File: src/rtl/riscv_irq_source_arbiter.sv
// riscv_irq_source_arbiter
//   Event-unit side of the core interrupt interface. Captures 32 interrupt
//   event lines (edge or level) plus software set pulses into a pending
//   register. Selects the highest-index unmasked pending source and presents
//   irq/id/sec to the core. Clears the pending bit named by the core's ack.
//   After an ack, a hold-off window keeps the request low so the core can
//   return to idle.
//
// Parameters
//   ACK_HOLDOFF  cycles the request is held low after an ack (1..15)
//   EDGE_TRIG    1: rising edge of a line sets pending, 0: line level sets it
//
// Ports
//   clk, rst_n        clock, synchronous active-low reset
//   irq_lines_i[31:0] interrupt event lines, bit n = source id n
//   sw_set_i[31:0]    software set, bit n sets pending[n]
//   irq_mask_i[31:0]  1 = source may raise a request
//   irq_sec_mask_i    1 = source is secure (drives irq_sec_o)
//   irq_o             interrupt request to core
//   irq_id_o[4:0]     id of the requested source
//   irq_sec_o         secure bit of the requested source
//   irq_ack_i         single-cycle ack from core
//   irq_ack_id_i[4:0] id being acknowledged
//   pending_o[31:0]   current pending register
//   ack_err_o         one-cycle pulse: ack of an id that was not pending
module riscv_irq_source_arbiter #(
  parameter int ACK_HOLDOFF = 2,
  parameter bit EDGE_TRIG   = 1'b1
) (
  input  logic        clk,
  input  logic        rst_n,
  input  logic [31:0] irq_lines_i,
  input  logic [31:0] sw_set_i,
  input  logic [31:0] irq_mask_i,
  input  logic [31:0] irq_sec_mask_i,
  output logic        irq_o,
  output logic [4:0]  irq_id_o,
  output logic        irq_sec_o,
  input  logic        irq_ack_i,
  input  logic [4:0]  irq_ack_id_i,
  output logic [31:0] pending_o,
  output logic        ack_err_o
);

  typedef enum logic [1:0] {IDLE, REQ, HOLD} state_t;

  state_t      state;
  logic [3:0]  cnt;
  logic [31:0] line_p0;
  logic [31:0] pending;

  logic [31:0] ev;
  logic [31:0] ack_clr;
  logic [31:0] pending_next;
  logic [31:0] req_vec;
  logic [4:0]  winner;

  // Highest set index wins; the loop lets later (higher) bits overwrite.
  function automatic logic [4:0] pick_highest(input logic [31:0] v);
    logic [4:0] w;
    w = '0;
    for (int i = 0; i < 32; i++) begin
      if (v[i]) w = 5'(i);
    end
    return w;
  endfunction

  // Capture stage: events OR'd in after the ack clear so a same-cycle
  // set and ack on one bit leaves the bit pending.
  always_comb begin
    ev = '0;
    if (EDGE_TRIG) ev = irq_lines_i & ~line_p0;
    else           ev = irq_lines_i;
    ev = ev | sw_set_i;
    ack_clr = '0;
    if (irq_ack_i) ack_clr[irq_ack_id_i] = 1'b1;
    pending_next = (pending & ~ack_clr) | ev;
  end

  // Arbitration stage: from the registered pending and the live mask.
  assign req_vec = pending & irq_mask_i;
  assign winner  = pick_highest(req_vec);

  assign pending_o = pending;

  always_ff @(posedge clk) begin
    if (!rst_n) begin
      pending   <= '0;
      line_p0   <= '0;
      state     <= IDLE;
      cnt       <= '0;
      irq_o     <= 1'b0;
      irq_id_o  <= '0;
      irq_sec_o <= 1'b0;
      ack_err_o <= 1'b0;
    end else begin
      pending   <= pending_next;
      line_p0   <= irq_lines_i;
      // Error is judged on the pending bit before this cycle's clear.
      ack_err_o <= irq_ack_i & ~pending[irq_ack_id_i];

      // Request stage
      case (state)
        IDLE: begin
          if (|req_vec) begin
            state     <= REQ;
            irq_o     <= 1'b1;
            irq_id_o  <= winner;
            irq_sec_o <= irq_sec_mask_i[winner];
          end
        end
        REQ: begin
          if (irq_ack_i) begin
            state <= HOLD;
            cnt   <= 4'(ACK_HOLDOFF - 1);
            irq_o <= 1'b0;
          end else if (req_vec == '0) begin
            // Id/sec are left as they were; only the request drops.
            state <= IDLE;
            irq_o <= 1'b0;
          end else begin
            // Reloaded every cycle so a higher source preempts before ack.
            irq_id_o  <= winner;
            irq_sec_o <= irq_sec_mask_i[winner];
          end
        end
        HOLD: begin
          irq_o <= 1'b0;
          if (cnt == 4'd0) state <= IDLE;
          else             cnt   <= cnt - 4'd1;
        end
        default: begin
          state <= IDLE;
          irq_o <= 1'b0;
        end
      endcase
    end
  end

endmodule
File: config.mk
export PLATFORM = asap7
export DESIGN_NAME = riscv_irq_source_arbiter
export DESIGN_NICKNAME = d
export VERILOG_FILES = /design/src/rtl/riscv_irq_source_arbiter.sv
export SDC_FILE = /design/constraint.sdc
export NUM_CORES = 1
export LEC_CHECK = 0
export ABC_AREA = 0
export BUFFER_PORTS_ARGS = -buffer_cell BUFx4_ASAP7_75t_R
export CAP_MARGIN = 10
export CORE_MARGIN = 2.5
export CORE_UTILIZATION = 47
export CORNER = TC
export DETAILED_ROUTE_END_ITERATION = 12
export GPL_ROUTABILITY_DRIVEN = 0
export PLACE_DENSITY = 0.87
export SLEW_MARGIN = 30
export SYNTH_ARGS = -nofsm -noshare
export SYNTH_HDL_FRONTEND = slang
export SYNTH_SLANG_ARGS = --single-unit
File: constraint.sdc
# times in ps, capacitances in fF
create_clock -name clk -period 390 [get_ports clk]
set_clock_uncertainty 15 [all_clocks]
set_input_delay 39 -clock clk [delete_from_list [all_inputs] [get_ports clk]]
set_output_delay 39 -clock clk [all_outputs]
set_load 2 [all_outputs]
# ---- Yosys cells after proc, flatten, opt, wreduce, memory -nomap -nowiden
# Index checks and enable logic that the tools add are counted.
dict set report word_totals {
  regBits 78
  latch_bits 0
  ram_bits 0
  romBits 0
  in_bits 136
  out_inout_bits 40
  wordCells 99
  n_memories 0
}
dict set report classes {
  n_addsub 1
  multipliers 0
  n_div 0
  magnitude_cmp 3
  n_eq_ne 9
  n_shift 0
  muxes 58
  n_bitwise 9
  n_reduce_logical 11
}
# op n
set ops {}
lappend ops {{two-way mux 5 bit} 33}
lappend ops {{bitwise AND 32 bit} 3}
lappend ops {{inverter 32 bit} 2}
lappend ops {{bitwise OR 32 bit} 2}
lappend ops {{zero test 32 bit} 1}
lappend ops {{two-way mux 32 bit} 1}
lappend ops {{OR reduction 32 bit} 1}
lappend ops {{< comparator 5 x 6 -> 1 bit, second input constant} 2}
lappend ops {{inequality test 2 bit, second input constant} 6}
lappend ops {{binary-select mux 1 bit (select 5 bit)} 2}
lappend ops {{two-way mux 1 bit} 10}
lappend ops {{one-hot mux 5 bit (2 select lines)} 1}
lappend ops {{two-way mux 2 bit} 4}
lappend ops {{two-way mux 4 bit} 2}
lappend ops {{one-hot mux 4 bit (2 select lines)} 1}
lappend ops {{one-hot mux 2 bit (3 select lines)} 1}
lappend ops {{AND reduction 3 bit} 2}
lappend ops {{demux 1 bit (select 5 bit)} 1}
lappend ops {{>= comparator 5 x 1 -> 1 bit, second input constant} 1}
lappend ops {{zero test 4 bit} 1}
lappend ops {{one-hot mux 1 bit (2 select lines)} 2}
lappend ops {{AND reduction 4 bit} 1}
lappend ops {{nonzero test 2 bit} 2}
lappend ops {{subtractor 4 x 1 -> 4 bit, second input constant} 1}
lappend ops {{8 further kinds} 8}

# ---- Depth between registers and ports, before layout
# Gate-level depths: netlist of run 1.
dict set report depth {
  depth_word 37
  ltp_mapped 13
  mapped_depth_nobuf 12
}

# ---- Worst setup path after synthesis of run 1
# No wires, ideal clock.
dict set report synth_path {
  kind {register -> register}
  from {register pending[7], in the netlist pending_o[7]}
  to {register irq_sec_o}
  arrival_time_ps 411.2
  t_required_ps 355.0
  path_slack_ps -56.2
  path_stages_with_launch 13
  path_buffers 0
  cell_sequence {DFFHQNx1 -> INVx4 -> AO22x2 -> AO21x1 -> AO222x2 -> AO222x2 -> AO222x2 -> AOI21x1 -> OA21x2 -> OR4x1 -> AND5x1 -> OA21x2 -> OA31x2}
}
dict set report synth_via {
  elab_chain_len 31
  word_cells_on_any_way 37
  classes_between {eq/ne (2); mux (31); bitwise (1); reduce/logical (3)}
}
# item line_no
set synth_rtl {}
lappend synth_rtl {{start: declaration} 50} ;# logic [31:0] pending;
lappend synth_rtl {{start signal: assignment} 97} ;# pending <= pending_next;
lappend synth_rtl {{bitwise AND 32 bit (*)} 81} ;# assign req_vec = pending & irq_mask_i;
lappend synth_rtl {{two-way mux 5 bit (25 in a row)} 63} ;# if (v[i]) w = 5'(i);
lappend synth_rtl {{binary-select mux 1 bit (select 5 bit)} {109, 124}}
lappend synth_rtl {{two-way mux 1 bit (implied by the code)} {109, 124}}
lappend synth_rtl {{two-way mux 1 bit} 117} ;# end else if (req_vec == '0) begin
lappend synth_rtl {{two-way mux 1 bit} 113} ;# if (irq_ack_i) begin
lappend synth_rtl {{one-hot mux 1 bit (2 select lines)} 103} ;# case (state)
lappend synth_rtl {{end signal: assignment} 109} ;# irq_sec_o <= irq_sec_mask_i[winner];
lappend synth_rtl {{end signal: assignment} 124} ;# irq_sec_o <= irq_sec_mask_i[winner];
lappend synth_rtl {{end: declaration} 38} ;# output logic irq_sec_o,
# Every way passes the cells marked *; elsewhere a longest branch is shown, timed or not. The select of a mux whose other input is x is not followed.
# A chain may end at the register's enable or synchronous reset.

# ---- Worst setup path after layout of run 1
# Ends and elaborated chain as after synthesis.

==> flow_summary.yaml, run 1 <==
sta:
  min_period_ps: 456.7
  worstMarginPinSlew_ps: 112.7
  hold_viol: 0
  setup_slack_ps: -66.72
  post-route-period-util_pct: 117.1
  setup_violations: 1
  clock.fmax_ghz: 2.190
  rsz0062_at_grt: "yes"
  relSlewSlack_pct: 64.77
  drv_slew: 0
cells_and_area:
  layout.cells.non_filler: 911
  seqCellArea_um2: 22.74
  drive_above_1_share_pct: 59.73
  mostFrequentLayoutCells: "BUFx4 (184), BUFx2 (79), DFFHQNx1 (78)"
  multi_input_area_um2: 35.56
  layout_commonest_cell: "BUFx4"
  syn2layout_area_growth_pct: 50.99
  nets: 958
  post-route-util_pct: 72.87
  n_antenna_cell: 0
  fillers: 616
synth:
  syn_area_um2: 63.25
  ys_types: 32
  synth_comb_area_leader: "compound AO/OA/AOI/OAI gates"
  synthAdderAreaFrac_pct: 0
  syn_inst: 522
  synth-simple-area-share_pct: 22.27
  ys_seq_area_share_pct: 35.96
  synthXorXnorAreaFrac_pct: 0
  syn_avg_cell_area_um2: 0.1212
  yosysWarnings: 1
  syn-num-nets: 658
  synth_seq_cells: 78
  synth_compound_area_share_pct: 33.77
pwr:
  max-vdd-ir-drop_mv: 3.054
  power.net_switching_w: 0.0001922
  comb_power_share_pct: 32.8
  switching_share_pct: 27.07
  cellLeakagePower_nw: 85.09
  power.density_nw_per_um2: 7432
  pwr-share-clk_pct: 30.8
  seq_power_share_pct: 36.4
  p_int_w: 0.0005175
run_status:
  violations: "negative setup slack"
  status: "complete, but fails checks"
clock_tree:
  cts.sinks: 78
  clk_pin_slew_worst_paths_ps: 26
  htreeDepth: 3
  cts_made_buffers: 9
  clk_path_buf_depth: 2
  cts_tree: "done"
  clk_latency_ps: 66
  root_buffer: "BUFx4"
detailed_routing:
  via_per_inst: 6.765
  drt_wl_total_mm: 2.104
  drc: 0
  drt_pass1_iterations: 4
  avgRoutedWirePerCell_um: 2.310
  drt_iter0_drc: 179
  vias: 6163
  ant_nets: 0
critical_path:
  crit_buf_inv: 1
  reg2regPathDepth: 12
  crit_cells: 12
  r2r-start: "pending_o[7]"
  r2r_slack_ps: -67
  cp_data_required_time_ps: 429
  crit_end: "irq_sec_o"
  startpoint_type: "flop"
  cpMostUsedCell: "AO222x2"
  timing.rr.end: "irq_sec_o"
  crit_chain: "INVx4 -> AO22x2 -> AO21x1 -> AO222x2 -> AO222x2 -> AO222x2 -> AOI21x1 -> OA21x2 -> OR4x1 -> AND5x1 -> OA21x2 -> OA31x2"
  worstPathMaxFanout: 7
  critical-path-top-delay-family: "compound AO/OA/AOI/OAI gates"
  cpPeakStageDelay_ps: 69
  cp.arrival_ps: 496
  cp-startpoint: "pending_o[7]"
  setup.worst_path.end_class: "flop"
  crit_slowest_cell: "DFFHQNx1"
  critPathKind: "reg2reg"
placed_design:
  portBuffers: 175
  hpwl_mm: 1.631
  dp.cells: 814
floorplanning:
  rows: 42
  die_w_um: 16.60
  die_h_um: 16.60
  io_pins: 176
  start_util_pct: 48.26
  dieArea_um2: 275.6
  core-area_um2: 131.0
global_route:
  grt_overflow_total: 0
  grt_pass1_wl_mm: 3.100
  grt.total_usage_pct: 8.862
  grt_pass1_vias: 5879
  grt_max_degree: 43
run:
  drv_cap: 0
worst_hold_path:
  min_path_type: "in2reg"
[flip-flops by register name (all words and copies together), names as in the netlist]
signal	count
state	2
irq_o	1
pending_o	32
ack_err_o	1
line_p0	32
irq_id_o	5
cnt	4
irq_sec_o	1
[stage by stage]
stage	area [um2]	setup TNS, ps	total power (W)	hold slack (ps)	setup slack (ps)
finish	95.50	-66.72	0.0007098	3.928	-66.72
global route	95.50	-72.17	0.0007290	-0.03385	-72.17
CTS	93.59	-60.24	0.0007051	0.08894	-60.24
global placement	86.88	-53.93	0.0004804	45.78	-53.93
floorplan	63.25	-51.90	0.0003939	30.75	-51.90
detailed placement	86.88	-59.46	0.0004834	46.50	-59.46
[cell type report]
type                            count  share of cell area, %
Clock inverter                      1                 0.1069
Tap cell                           84                  2.565
Inverter                           74                  3.618
Sequential cell                    78                  23.82
Timing Repair Buffer              310                  30.00
Multi-Input combinational cell    349                  37.24
Clock buffer                       15                  2.656
[synth_stat cells]
cell type	count	area share (%)
AOI211x1	1	0.28
OA31x2	1	0.35
OA33x2	1	0.23
INVx4	1	0.14
AO21x1	47	6.5
AO222x2	3	0.83
NAND3x1	1	0.25
INVx2	8	0.74
AO22x1	4	0.83
INVx3	2	0.23
AO221x1	7	1.6
OR3x1	4	0.55
AND4x1	3	0.48
AO31x2	1	0.37
AOI21x1	38	7.0
OR2x2	4	0.55
AO22x2	3	0.69
NOR2x1	2	0.28
AND3x1	18	2.5
OA21x2	44	7.1
NAND2x1	38	5.3
DFFHQNx1	78	36
AOI22x1	3	0.69
AO32x1	2	0.37
OA222x2	1	0.28
BUFx2	22	2.5
AND2x2	67	9.3
OR4x1	16	2.6
AND5x1	3	0.55
OA211x2	32	5.9
OAI21x1	4	0.74
INVx1	63	4.4
[power groups by stage]
| stage | Sequential (W) | Clock, W | Combinational, W |
|---|---|---|---|
| floorplan | 0.000269 | 0 | 0.000125 |
| global placement | 0.000267 | 0 | 0.000214 |
| detailed placement | 0.000267 | 0 | 0.000216 |
| CTS | 0.000258 | 0.000219 | 0.000227 |
| global route | 0.000259 | 0.000227 | 0.000243 |
| finish | 0.000258 | 0.000219 | 0.000233 |
[worst register-to-register path, stage delays in order, from the launching register on]
cell and delay (ps):
DFFHQNx1 69, INVx4 13, AO22x2 29, AO21x1 24, AO222x2 43, AO222x2 42
AO222x2 43, AOI21x1 22, OA21x2 38, OR4x1 21, AND5x1 39, OA21x2 24
OA31x2 25
[timing repair]
action,in CTS,in global routing
endpoints found under the setup margin,1,1
pin swaps,3,1
hold buffers,53,25
endpoints found under the hold margin,33,25
setup buffers,1,1
gates cloned,1,0
resized for setup,0,0
[logic make-up (layout without fill, tap and decap cells)]
family / Yosys count / in the layout
DFF: 78 / 78
and+or+nand+nor: 156 / 156
AOI/OAI and AO/OA: 192 / 193
buffers and inverters: 96 / 400
[layer usage]
layer | global-route usage (%) | vias up | routed length, um
M1 | - | 2415 | -
M7 | 0 | - | 0
M3 | 15.95 | 429 | 915
M2 | 15.98 | 3177 | 665
M5 | 5.829 | 4 | 206
M6 | 0 | 0 | 0
M4 | 6.196 | 138 | 315
[how the worst min path moves through the flow]
stage	start	endpoint	slack (ps)	cells after the start
CTS	irq_lines_i[23]	line_p0[23]	0.09	3
global route	irq_lines_i[5]	line_p0[5]	-0.03	3
detailed placement	cnt[3]	cnt[3]	47	2
global placement	cnt[3]	cnt[3]	46	2
finish	sw_set_i[13]	pending_o[13]	4	3
floorplan	irq_ack_i	ack_err_o	31	1
(Power assumes the default switching activity.)
==> inputs of run 2 (changes only) <==
--- a/config.mk
+++ b/config.mk
@@ -9,11 +9,11 @@
 export BUFFER_PORTS_ARGS = -buffer_cell BUFx4_ASAP7_75t_R
 export CAP_MARGIN = 10
 export CORE_MARGIN = 2.5
-export CORE_UTILIZATION = 47
+export CORE_UTILIZATION = 56
 export CORNER = TC
 export DETAILED_ROUTE_END_ITERATION = 12
 export GPL_ROUTABILITY_DRIVEN = 0
-export PLACE_DENSITY = 0.87
+export PLACE_DENSITY = 0.95
 export SLEW_MARGIN = 30
 export SYNTH_ARGS = -nofsm -noshare
 export SYNTH_HDL_FRONTEND = slang
==> constraint.sdc (replaced) <==
# times in ps, capacitances in fF
create_clock -name clk -period 530 [get_ports clk]
set_clock_uncertainty 15 [all_clocks]
set_input_delay 53 -clock clk [delete_from_list [all_inputs] [get_ports clk]]
set_output_delay 53 -clock clk [all_outputs]
set_load 2 [all_outputs]
==> run 2 against run 1 <==
- the run now ends clean
- first-iteration DRC count decreased by 18%
- global-route usage increased by 0.31 points
- clock-buffer cell count decreased by 2
- design area decreased by 10%
- non-clock buffer count decreased by 101
- worst hold slack improved by 4.8 ps
- sequential power decreased by 26%
- register-to-register slack improved by 130 ps
- maximum frequency decreased by 2.7%
- combinational power decreased by 37%
- die area decreased by 11%
- cell count decreased by 12%
- largest power group unchanged
==> flow_summary.yaml, run 2 (synthesis results as in run 1) <==
run:
  drv_cap: 0
floorplanning:
  die_h_um: 15.63
  start_util_pct: 58.24
  dieArea_um2: 244.2
  rows: 38
  core-area_um2: 108.6
  io_pins: 176
  die_w_um: 15.63
global_route:
  grt_overflow_total: 0
  grt_pass1_wl_mm: 2.841
  grt_max_degree: 77
  grt_pass1_vias: 5417
  grt.total_usage_pct: 9.170
detailed_routing:
  m4_length_um: 363
  ant_nets: 0
  vias: 5684
  drt_iter0_drc: 146
  drt_wl_total_mm: 1.918
  m2_length_um: 572
  via_per_inst: 7.105
  avgRoutedWirePerCell_um: 2.398
  drc: 0
  wl_m3_um: 808
  drt_pass1_iterations: 4
clock_tree:
  post_cts.repair.setup_buffers: 0
  cts_tree: "done"
  htreeDepth: 3
  clk_latency_ps: 66
  cts.sinks: 78
  root_buffer: "BUFx2"
  clk_path_buf_depth: 2
  clk_pin_slew_worst_paths_ps: 40
  cts_made_buffers: 9
critical_path:
  cp.arrival_ps: 508
  worstPathMaxFanout: 7
  cp_data_required_time_ps: 569
  r2r_slack_ps: 61
  setup.worst_path.end_class: "flop"
  startpoint_type: "flop"
  reg2regPathDepth: 12
  r2r-start: "pending_o[7]"
  critPathKind: "reg2reg"
  timing.rr.end: "irq_sec_o"
sta:
  relSlewSlack_pct: 47.54
  hold_viol: 0
  worstMarginPinSlew_ps: 167.9
  rsz0062_at_grt: "no"
  setup_violations: 0
  hold_ws_ps: 8.688
  drv_slew: 0
  clock.fmax_ghz: 2.131
  final.setup.tns_ps: 0
  post-route-period-util_pct: 88.52
  min_period_ps: 469.2
pwr:
  seq_power_share_pct: 42.8
  pwr-share-clk_pct: 24.3
  p_int_w: 0.0003164
  comb_power_share_pct: 32.9
  power.density_nw_per_um2: 5223
  max-vdd-ir-drop_mv: 2.290
  power.net_switching_w: 0.0001316
  switching_share_pct: 29.37
  cellLeakagePower_nw: 73.82
placed_design:
  hpwl_mm: 1.573
  dp.cells: 751
  dpl-instance-area_um2: 81.72
  portBuffers: 175
worst_hold_path:
  min_path_type: "in2reg"
  whs_path_depth: 3
  hold_start: "irq_lines_i[28]"
  whs_endpoint: "line_p0[28]"
cells_and_area:
  drive_above_1_share_pct: 54.14
  mostFrequentLayoutCells: "BUFx4 (175), DFFHQNx1 (78), AND2x2 (67)"
  fillers: 487
  n_antenna_cell: 0
  syn2layout_area_growth_pct: 35.64
  layout.cells.non_filler: 800
  fin_area_um2: 85.79
  nets: 856
  layout_commonest_cell: "BUFx4"
run_status:
  status: "finished clean"
## run 2: changes by cell type in the layout (fill, tap and decap cells not counted), sizes merged
cell	delta
INV	+1
OAI21	-1
BUF	-103
## run 2: layout make-up
cell class	count	area (um2)	area share, %
multi-input cells	348	35.44	41.32
flip-flops and latches	78	22.74	26.51
repair buffers	209	20.34	23.71
inverters	74	3.455	4.028
well taps	76	2.216	2.583
clock buffers	13	1.443	1.683
clock inverters	2	0.1458	0.1700
## run 2: repair_timing
item,4_1_cts,5_1_grt
endpoints found under the hold margin,33,1
hold buffers,33,1
resized for setup,0,0
## run 2: how the worst max path moves through the flow
| stage | start | to | slack [ps] |
|---|---|---|---|
| after floorplan | pending_o[7] | irq_sec_o | 84 |
| after global placement | pending_o[7] | irq_sec_o | 74 |
| after detailed placement | pending_o[7] | irq_sec_o | 67 |
| after CTS | pending_o[7] | irq_sec_o | 63 |
| after global routing | pending_o[7] | irq_sec_o | 49 |
| final | pending_o[7] | irq_sec_o | 61 |
## run 2: worst max-delay path, cell delays in order (launching register included)
cell and delay [ps]:
DFFHQNx1 79, INVx4 12, AO22x2 29, AO21x1 23
AO222x2 43, AO222x2 43, AO222x2 43, AOI21x1 21
OA21x2 38, OR4x1 20, AND5x1 41, OA21x2 24
OA31x2 25
## run 2: metal layers
metal	GRT usage, %	vias to the layer above	share of wire, %
M2	16.23	2877	30
M3	16.53	495	42
M7	0	-	0
M1	-	2208	-
M5	5.106	0	9.0
M6	0	0	0
M4	7.734	104	19
## run 2: power by group through the flow
stage | registers (W) | clock network [W] | logic, W
2_1_floorplan | 0.000198 | 0 | 0.0000921
3_3_place_gp | 0.000199 | 0 | 0.000140
3_5_place_dp | 0.000199 | 0 | 0.000142
4_1_cts | 0.000192 | 0.000109 | 0.000147
5_1_grt | 0.000192 | 0.000115 | 0.000154
6_report | 0.000192 | 0.000109 | 0.000147
## run 2: stage by stage
stage          setup WS [ps]  power (W)  utilization, %
6_report               60.83  0.0004481           79.00
5_1_grt                49.42  0.0004606           79.00
4_1_cts                62.53  0.0004476           78.93
3_5_place_dp           67.30  0.0003413           75.26
3_3_place_gp           74.29  0.0003389           75.26
2_1_floorplan          83.76  0.0002899               -
==> inputs of run 3 (changes only) <==
--- a/config.mk
+++ b/config.mk
@@ -8,7 +8,7 @@
 export ABC_AREA = 0
 export BUFFER_PORTS_ARGS = -buffer_cell BUFx4_ASAP7_75t_R
 export CAP_MARGIN = 10
-export CORE_MARGIN = 2.5
+export CORE_MARGIN = 0.75
 export CORE_UTILIZATION = 56
 export CORNER = TC
 export DETAILED_ROUTE_END_ITERATION = 12
==> run 3 against run 2 <==
- global-route usage grew 4.6 points
- non-clock buffer count is 1 higher
- clock-buffer cell count up 1
- die area is 40% lower
- highest routed layer unchanged
==> flow_summary.yaml, run 3 (synthesis results as in run 1) <==
clock_tree:
  htreeDepth: 3
  clk_latency_ps: 69
  clk_pin_slew_worst_paths_ps: 39
  cts.sinks: 78
  cts_made_buffers: 9
  root_buffer: "BUFx2"
  clk_path_buf_depth: 2
  post_cts.repair.setup_buffers: 0
  cts_tree: "done"
detailed_routing:
  drc: 0
  avgRoutedWirePerCell_um: 2.020
  wl_m3_um: 779
  via_per_inst: 7.086
  drt_pass1_iterations: 4
  m4_length_um: 230
  drt_wl_total_mm: 1.624
  ant_nets: 0
  drt_iter0_drc: 149
  vias: 5697
  m2_length_um: 520
floorplanning:
  rows: 39
  die_h_um: 12.13
  dieArea_um2: 147.1
  start_util_pct: 56.75
  core-area_um2: 111.5
  io_pins: 176
  die_w_um: 12.13
pwr:
  cellLeakagePower_nw: 73.36
  max-vdd-ir-drop_mv: 2.671
  power.density_nw_per_um2: 5051
global_route:
  grt_max_degree: 77
  use_m4_pct: 6.857
  grt_busiest_layer: "M3"
  grtUsagem3_pct: 27.79
  grt_pass1_vias: 5675
  grt_pass1_wl_mm: 2.636
  grt_overflow_total: 0
  grt.total_usage_pct: 13.75
  m2_usage_pct: 27.20
cells_and_area:
  multi_input_area_um2: 35.44
  fillers: 519
  seqCellArea_um2: 22.74
  drive_above_1_share_pct: 54.27
  n_antenna_cell: 0
  nets: 857
  fin_area_um2: 85.66
  layout_commonest_cell: "BUFx4"
  mostFrequentLayoutCells: "BUFx4 (175), DFFHQNx1 (78), AND2x2 (67)"
  syn2layout_area_growth_pct: 35.43
critical_path:
  reg2regPathDepth: 12
  cpMostUsedCell: "AO222x2"
  crit_buf_inv: 1
  setup.worst_path.end_class: "flop"
  cpPeakStageDelay_ps: 78
  r2r-start: "pending_o[7]"
  startpoint_type: "flop"
  critical-path-top-delay-family: "compound AO/OA/AOI/OAI gates"
  crit_slowest_cell: "DFFHQNx1"
  crit_chain: "INVx4 -> AO22x2 -> AO21x1 -> AO222x2 -> AO222x2 -> AO222x2 -> AOI21x1 -> OA21x2 -> OR4x1 -> AND5x1 -> OA21x2 -> OA31x2"
  r2r_slack_ps: 63
  cp_data_required_time_ps: 569
  critPathKind: "reg2reg"
  worstPathMaxFanout: 7
  timing.rr.end: "irq_sec_o"
  cp.arrival_ps: 506
sta:
  relSlewSlack_pct: 49.64
  worstMarginPinSlew_ps: 161.2
  rsz0062_at_grt: "no"
  setup_slack_ps: 63.24
  final.setup.tns_ps: 0
  clock.fmax_ghz: 2.142
  setup_violations: 0
  post-route-period-util_pct: 88.07
  min_period_ps: 466.8
  hold_viol: 0
  drv_slew: 0
placed_design:
  portBuffers: 175
  hpwl_mm: 1.253
  pre_cts_slack_ps: 69.91
  dpl-instance-area_um2: 81.78
worst_hold_path:
  whs_path_depth: 3
  hold_start: "irq_lines_i[9]"
  whs_endpoint: "line_p0[9]"
  min_path_type: "in2reg"
run_status:
  status: "finished clean"
run:
  drv_cap: 0
run 3: worst max path at each step:
stage	start	to	slack (ps)	cells after the start
finish	pending_o[7]	irq_sec_o	63	12
global route	pending_o[7]	irq_sec_o	54	12
CTS	pending_o[7]	irq_sec_o	64	12
detailed placement	pending_o[7]	irq_sec_o	70	12
global placement	pending_o[7]	irq_sec_o	74	12
floorplan	pending_o[7]	irq_sec_o	84	12
run 3: where the power goes:
group | internal [W] | leakage (nW) | switching [W] | total, W
clock | 0.0000328 | 1.36 | 0.0000610 | 0.0000938
sequential | 0.000182 | 17.8 | 0.00000938 | 0.000192
combinational | 0.0000853 | 54.2 | 0.0000617 | 0.000147
total | 0.000301 | 73.4 | 0.000132 | 0.000433
run 3: repair_timing:
item                      in CTS  in global routing
gates resized for setup        0                  0
hold buffers                  34                  1
hold endpoints to repair      33                  1
run 3: through the flow:
stage           power, W  util, %  cells  hold slack (ps)
2_1_floorplan  0.0002899        -    522            44.54
3_3_place_gp   0.0003380    73.38    753            47.00
3_5_place_dp   0.0003403    73.38    753            46.49
4_1_cts        0.0004314    76.79    803            5.301
5_1_grt        0.0004453    76.86    804           0.1075
6_report       0.0004327    76.86    804            6.870
run 3: layer usage:
layer,vias up,part of all wire [%]
M7,-,0
M6,0,0
M5,0,5.7
M4,113,14
M3,468,48
M2,2905,32
M1,2211,-
run 3: worst register-to-register path, stage by stage, from the launching register on:
cell and delay (ps):
DFFHQNx1 78, INVx4 12, AO22x2 29, AO21x1 23
AO222x2 42, AO222x2 43, AO222x2 43, AOI21x1 20
OA21x2 37, OR4x1 20, AND5x1 41, OA21x2 24
OA31x2 25
run 3: layout make-up:
class | instances | area share [%]
Clock buffer | 14 | 1.345
Clock inverter | 2 | 0.2043
Timing Repair Buffer | 210 | 23.83
Sequential cell | 78 | 26.55
Inverter | 74 | 4.034
Multi-Input combinational cell | 348 | 41.38
Tap cell | 78 | 2.655
